--- config.mk ---
export PLATFORM = asap7
export DESIGN_NAME = i2s_audio_rx
export DESIGN_NICKNAME = d
export VERILOG_FILES = /design/src/rtl/audio_pkg.sv /design/src/rtl/audio_pin_sync.sv /design/src/rtl/i2s_audio_rx.sv
export SDC_FILE = /design/constraint.sdc
export NUM_CORES = 1
export LEC_CHECK = 0
export BUFFER_PORTS_ARGS = -buffer_cell BUFx2_ASAP7_75t_R
export CAP_MARGIN = 20
export CORE_MARGIN = 1
export CORE_UTILIZATION = 38
export CORNER = WC
export CTS_BUF_LIST = BUFx8_ASAP7_75t_R
export CTS_CLUSTER_DIAMETER = 25
export DETAILED_ROUTE_END_ITERATION = 8
export PLACE_DENSITY = 0.67
export SYNTH_ARGS = -nofsm -noshare
export SYNTH_HDL_FRONTEND = slang
export SYNTH_SLANG_ARGS = --single-unit
--- constraint.sdc ---
# times in ps, capacitances in fF
create_clock -name clk -period 2150 [get_ports clk]
set_input_delay 215 -clock clk [delete_from_list [all_inputs] [get_ports clk]]
set_output_delay 215 -clock clk [all_outputs]
set_load 1 [all_outputs]
--- src/rtl/audio_pkg.sv ---
// Shared types and constants for the audio receive path.
package audio_pkg;
  localparam int DATA_W = 16;

  localparam logic CH_LEFT  = 1'b0;
  localparam logic CH_RIGHT = 1'b1;

  typedef enum logic [1:0] {IDLE, SHIFT, WAIT} rx_state_t;
endpackage

--- src/rtl/audio_pin_sync.sv ---
// Multi-flop synchronizer for one codec pin plus a rising-edge strobe on the synced value.
module audio_pin_sync #(
  parameter int STAGES = 2
) (
  input  logic clk,
  input  logic reset,
  input  logic pin_i,
  output logic sync_o,
  output logic rise_o
);
  logic [STAGES-1:0] sync_q;
  logic              prev_q;

  always_ff @(posedge clk or posedge reset) begin
    if (reset) begin
      sync_q <= '0;
      prev_q <= 1'b0;
    end else begin
      sync_q[0] <= pin_i;
      for (int i = 1; i < STAGES; i++) sync_q[i] <= sync_q[i-1];
      prev_q <= sync_q[STAGES-1];
    end
  end

  assign sync_o = sync_q[STAGES-1];
  assign rise_o = sync_q[STAGES-1] & ~prev_q;
endmodule

--- src/rtl/i2s_audio_rx.sv ---
// I2S ADC receiver: oversampled pins, word capture FSM, L/R pair handshake and peak meter.
module i2s_audio_rx
  import audio_pkg::*;
#(
  parameter int DATA_W      = audio_pkg::DATA_W,
  parameter int SYNC_STAGES = 2,
  parameter int DECAY_SHIFT = 4
) (
  input  logic              clk,
  input  logic              reset,
  input  logic              enable,
  input  logic              aud_bclk,
  input  logic              aud_adclrck,
  input  logic              aud_adcdat,
  output logic [DATA_W-1:0] sample_left,
  output logic [DATA_W-1:0] sample_right,
  output logic              sample_valid,
  input  logic              sample_ready,
  output logic              overrun,
  input  logic              clear_overrun,
  output logic [DATA_W-2:0] peak
);
  localparam int CW = $clog2(DATA_W);
  localparam int PW = DATA_W - 1;

  logic [2:0] pin_s, pin_rise;

  // All three pins share one delay so data stays aligned with BCLK.
  audio_pin_sync #(.STAGES(SYNC_STAGES)) u_sync [2:0] (
    .clk   (clk),
    .reset (reset),
    .pin_i ({aud_adcdat, aud_adclrck, aud_bclk}),
    .sync_o(pin_s),
    .rise_o(pin_rise)
  );

  logic unused_rise;
  assign unused_rise = ^pin_rise[2:1];

  logic bit_tick, lrck_s, dat_s;
  assign bit_tick = pin_rise[0];
  assign lrck_s   = pin_s[1];
  assign dat_s    = pin_s[2];

  rx_state_t         state_q;
  logic              ch_q, lr_prev_q, left_ok_q;
  logic [CW-1:0]     cnt_q;
  logic [DATA_W-2:0] sh_q;
  logic [DATA_W-1:0] left_hold_q;

  logic              lr_edge, last_bit, commit;
  logic [DATA_W-1:0] word;

  assign lr_edge  = bit_tick && (lrck_s != lr_prev_q);
  assign last_bit = (cnt_q == CW'(DATA_W-1));
  assign word     = {sh_q, dat_s};
  assign commit   = enable && bit_tick && !lr_edge && (state_q == SHIFT) &&
                    last_bit && (ch_q == CH_RIGHT) && left_ok_q;

  always_ff @(posedge clk or posedge reset) begin
    if (reset) begin
      state_q     <= IDLE;
      ch_q        <= CH_LEFT;
      cnt_q       <= '0;
      sh_q        <= '0;
      lr_prev_q   <= 1'b0;
      left_hold_q <= '0;
      left_ok_q   <= 1'b0;
    end else begin
      if (bit_tick) lr_prev_q <= lrck_s;
      if (!enable) begin
        state_q   <= IDLE;
        cnt_q     <= '0;
        sh_q      <= '0;
        left_ok_q <= 1'b0;
      end else if (bit_tick) begin
        case (state_q)
          IDLE: if (lr_edge && lrck_s == CH_LEFT) begin
            state_q <= SHIFT;
            ch_q    <= CH_LEFT;
            cnt_q   <= '0;
            sh_q    <= '0;
          end
          SHIFT: if (lr_edge) begin
            // Short word: drop it and poison the pending pair.
            ch_q      <= lrck_s;
            cnt_q     <= '0;
            sh_q      <= '0;
            left_ok_q <= 1'b0;
          end else begin
            sh_q  <= word[DATA_W-2:0];
            cnt_q <= cnt_q + CW'(1);
            if (last_bit) begin
              state_q <= WAIT;
              if (ch_q == CH_LEFT) begin
                left_hold_q <= word;
                left_ok_q   <= 1'b1;
              end else begin
                left_ok_q   <= 1'b0;
              end
            end
          end
          WAIT: if (lr_edge) begin
            state_q <= SHIFT;
            ch_q    <= lrck_s;
            cnt_q   <= '0;
            sh_q    <= '0;
          end
          default: state_q <= IDLE;
        endcase
      end
    end
  end

  function automatic logic [PW-1:0] mag(input logic [DATA_W-1:0] s);
    if (!s[DATA_W-1])         return s[PW-1:0];
    if (s[PW-1:0] == '0)      return '1;
    return ~s[PW-1:0] + PW'(1);
  endfunction

  logic [PW-1:0] mag_l, mag_r, mag_max, peak_dec;
  assign mag_l    = mag(left_hold_q);
  assign mag_r    = mag(word);
  assign mag_max  = (mag_l > mag_r) ? mag_l : mag_r;
  assign peak_dec = peak - (peak >> DECAY_SHIFT);

  always_ff @(posedge clk or posedge reset) begin
    if (reset) begin
      sample_left  <= '0;
      sample_right <= '0;
      sample_valid <= 1'b0;
      overrun      <= 1'b0;
      peak         <= '0;
    end else begin
      if (commit) begin
        sample_left  <= left_hold_q;
        sample_right <= word;
        sample_valid <= 1'b1;
        peak         <= (mag_max > peak) ? mag_max : peak_dec;
      end else if (!enable || (sample_valid && sample_ready)) begin
        sample_valid <= 1'b0;
      end
      if (commit && sample_valid && !sample_ready) overrun <= 1'b1;
      else if (clear_overrun)                      overrun <= 1'b0;
    end
  end
endmodule

==> metrics <==
Routed M3 length 1220 um; element type at the critical path end flip-flop; post-route ant nets 0; cells after synthesis 820; measured slew at the worst slew-check pin 242 ps; Critical Path RT 2200 ps; post-synth top area cell DFFASRHQNx1; R2R Path End peak[4]$_DFFE_PP0P_; wl on M2 884 um; Post-CTS Setup Inserts 0; Buffers on Ports 56; Sw Pwr 19.6 uW; CTS H-tree depth 3; Clk pwr share 40.5%; worst hold margin 66.7 ps; cts bufs inserted 9; layout cell share with drive strength beyond 1 31.6%; RePlAce Congestion 0.579; hold buffer count at CTS 0; Max Freq 0.776 GHz; post-DP HPWL 1700 um; number of global-route vias before repair 6908; Synth Register Bits 96; flop2flop setup slack 861 ps; Critical Path AT 1339 ps; total power 68.3 uW; clk_skew 5.86 ps; final WL 2290 um; average wire per standard cell 2.19 um; nets 934; first-pass GRT wire length 3580 um; Hold Path Class flip-flop to flip-flop; syn_area_per_cell 0.135 um^2; Min Clock Period, post-route 1289 ps; GRT Util Overall 7.66%; Logic pwr share 12.1%; DRT Pass-1 Iters 4; ant diodes 0; Clock Root Buffer BUFx8; Core Util, Final 41.8%; sequential fraction of the synthesis area 32.9%; crit share post-route 59.9%; top routing layer used M5; synthesis-to-layout area growth 7.74%; Rel. slew slack 24.2%; Num Clock Sinks 96; CTS resizes 0; commonest cells after routing, fill and taps aside 96 x DFFASRHQNx1, 96 x TIEHIx1, 88 x INVx1; PwrDens 574 mW/mm^2; switch share 28.7%; Int Power 47.3 uW; YS warnings 1; die area 363 um^2; Residual DRC 0; clock buffer depth 2; WS Path Type flip-flop to flip-flop; Startpoint Class flip-flop; Synth top area share 32.9%; pin count of the biggest net entering global routing 65; Clock Latency Late Sink 80 ps; unrepaired setup endpoints after global routing false; FP Rows 62; via count 7715; DR vias/cell 7.36; synthesized cell area 110 um^2; outcome finished clean; final slew viol count 0; Peak VDD IR 290 uV; grt ovf 0; hold wc startpoint u_sync[2].sync_q[0]$_DFF_PP0_; ys flop type DFFASRHQNx1; hold endpoint u_sync[2].sync_q[1]$_DFF_PP0_; die width 19.0 um; final setup fails 0; Final Hold Violating Endpoints 0; total of max-cap violations 0; hold path depth 1; core area 285 um^2; Worst Path Max Fanout 19; Starting Density 38.8%; Reg power frac 47.4%; worst reg2reg path startpoint left_hold_q[0]$_DFFE_PP0P_; CTS tree built; M4 routed WL 138 um; initial DRC count 222; FF-to-FF path depth 15; Ports 57; Clock transition at path regs 28 ps; Die H 19.0 um; post-route insts no fill 1048; Async SR Flop Fraction 100%; placed instance count 1033; post-synth cell types 47; Leak 1.39 uW; top post-synthesis cells by area DFFASRHQNx1 33%, NAND2x1 5.5%, OA21x2 5.5%, XNOR2x2 3.6%, INVx1 3.5%; final setup TNS 0 ps
[through the flow]
step	setup WS, ps	instance area, um^2
finish	861	119
global route	815	119
CTS	873	119
detailed placement	876	117
global placement	893	117
floorplan	1106	115
[registers in the layout, indices dropped and copies added (netlist names), 2 cells and up]
| name | count |
|---|---|
| peak | 15 |
| u_sync.sync_q | 6 |
| cnt_q | 4 |
| left_hold_q | 16 |
| sample_right | 16 |
| sh_q | 15 |
| state_q | 2 |
| sample_left | 16 |
[routing by layer]
metal  vias up  track usage [%]
M1        2910                -
M2        4415             17.1
M3         324             16.6
M4          66             1.60
M5           0             1.83
M6           0                0
M7           -                0
[power groups by stage]
stage          registers (uW)  clock network (uW)  logic, uW
2_1_floorplan            33.1                   0       7.01
3_3_place_gp             33.1                   0       8.22
3_5_place_dp             33.1                   0       8.25
4_1_cts                  32.4                28.2       8.27
5_1_grt                  32.4                29.6       8.74
6_report                 32.4                27.7       8.25
[Yosys cell counts, drive strengths merged (6+ instances only)]
library cell  number
AND2              30
OA21              59
NOR3               7
MAJ               14
BUF               69
AND3              40
AOI221            13
FA                 6
NOR2              31
AO22               6
OR2               30
AND4              16
DFFASRHQN         96
NAND3              9
AO32               6
AOI21             19
INV               89
AO31               8
OR4                7
XNOR2             28
AND5               7
OA211             20
NAND2             71
OR3               29
OAI21             20
AO21              40
XOR2              10
OAI22             17
[kinds of logic after synthesis]
family          after synthesis  synth area share (%)
simple gates                277                  23.6
compound gates              230                  26.0
buf+inv                     158                  9.02
flops                        96                  32.9
xor+xnor                     38                  5.56
fa+ha+maj                    20                  2.77
other cells                   1                0.0396
[area by class of cell]
cell class | instances | area [um^2]
Sequential cell | 96 | 36.4
Tap cell | 124 | 3.62
Clock buffer | 10 | 1.75
Timing Repair Buffer | 63 | 4.65
Tie cell | 96 | 4.20
Clock inverter | 5 | 0.394
Inverter | 89 | 3.94
Multi-Input combinational cell | 565 | 64.1
Fill cell | 1479 | 166
[how the worst max path moves through the flow]
stage / start / endpoint / slack (ps) / depth (start not counted)
after global routing: left_hold_q[0]$_DFFE_PP0P_ / peak[4]$_DFFE_PP0P_ / 815 / 15
final: left_hold_q[0]$_DFFE_PP0P_ / peak[4]$_DFFE_PP0P_ / 861 / 15
after floorplan: u_sync[2].sync_q[1]$_DFF_PP0_ / peak[8]$_DFFE_PP0P_ / 1106 / 19
after CTS: left_hold_q[0]$_DFFE_PP0P_ / peak[4]$_DFFE_PP0P_ / 873 / 15
after detailed placement: left_hold_q[0]$_DFFE_PP0P_ / peak[1]$_DFFE_PP0P_ / 876 / 15
after global placement: left_hold_q[0]$_DFFE_PP0P_ / peak[1]$_DFFE_PP0P_ / 893 / 15
[worst max-delay path, cell delays in order, from the launching register on]
cell	delay [ps]
DFFASRHQNx1	142
AND4x1	126
AND2x2	79
NAND3x1	75
AND2x2	68
XNOR2x1	32
OR4x1	75
OR3x1	58
OAI21x1	102
NAND2x2	59
OAI21x1	56
XNOR2x2	66
OR4x1	55
OR4x2	105
NAND2x2	83
OA211x2	65
No activity file was read; power rests on OpenSTA's default activity.
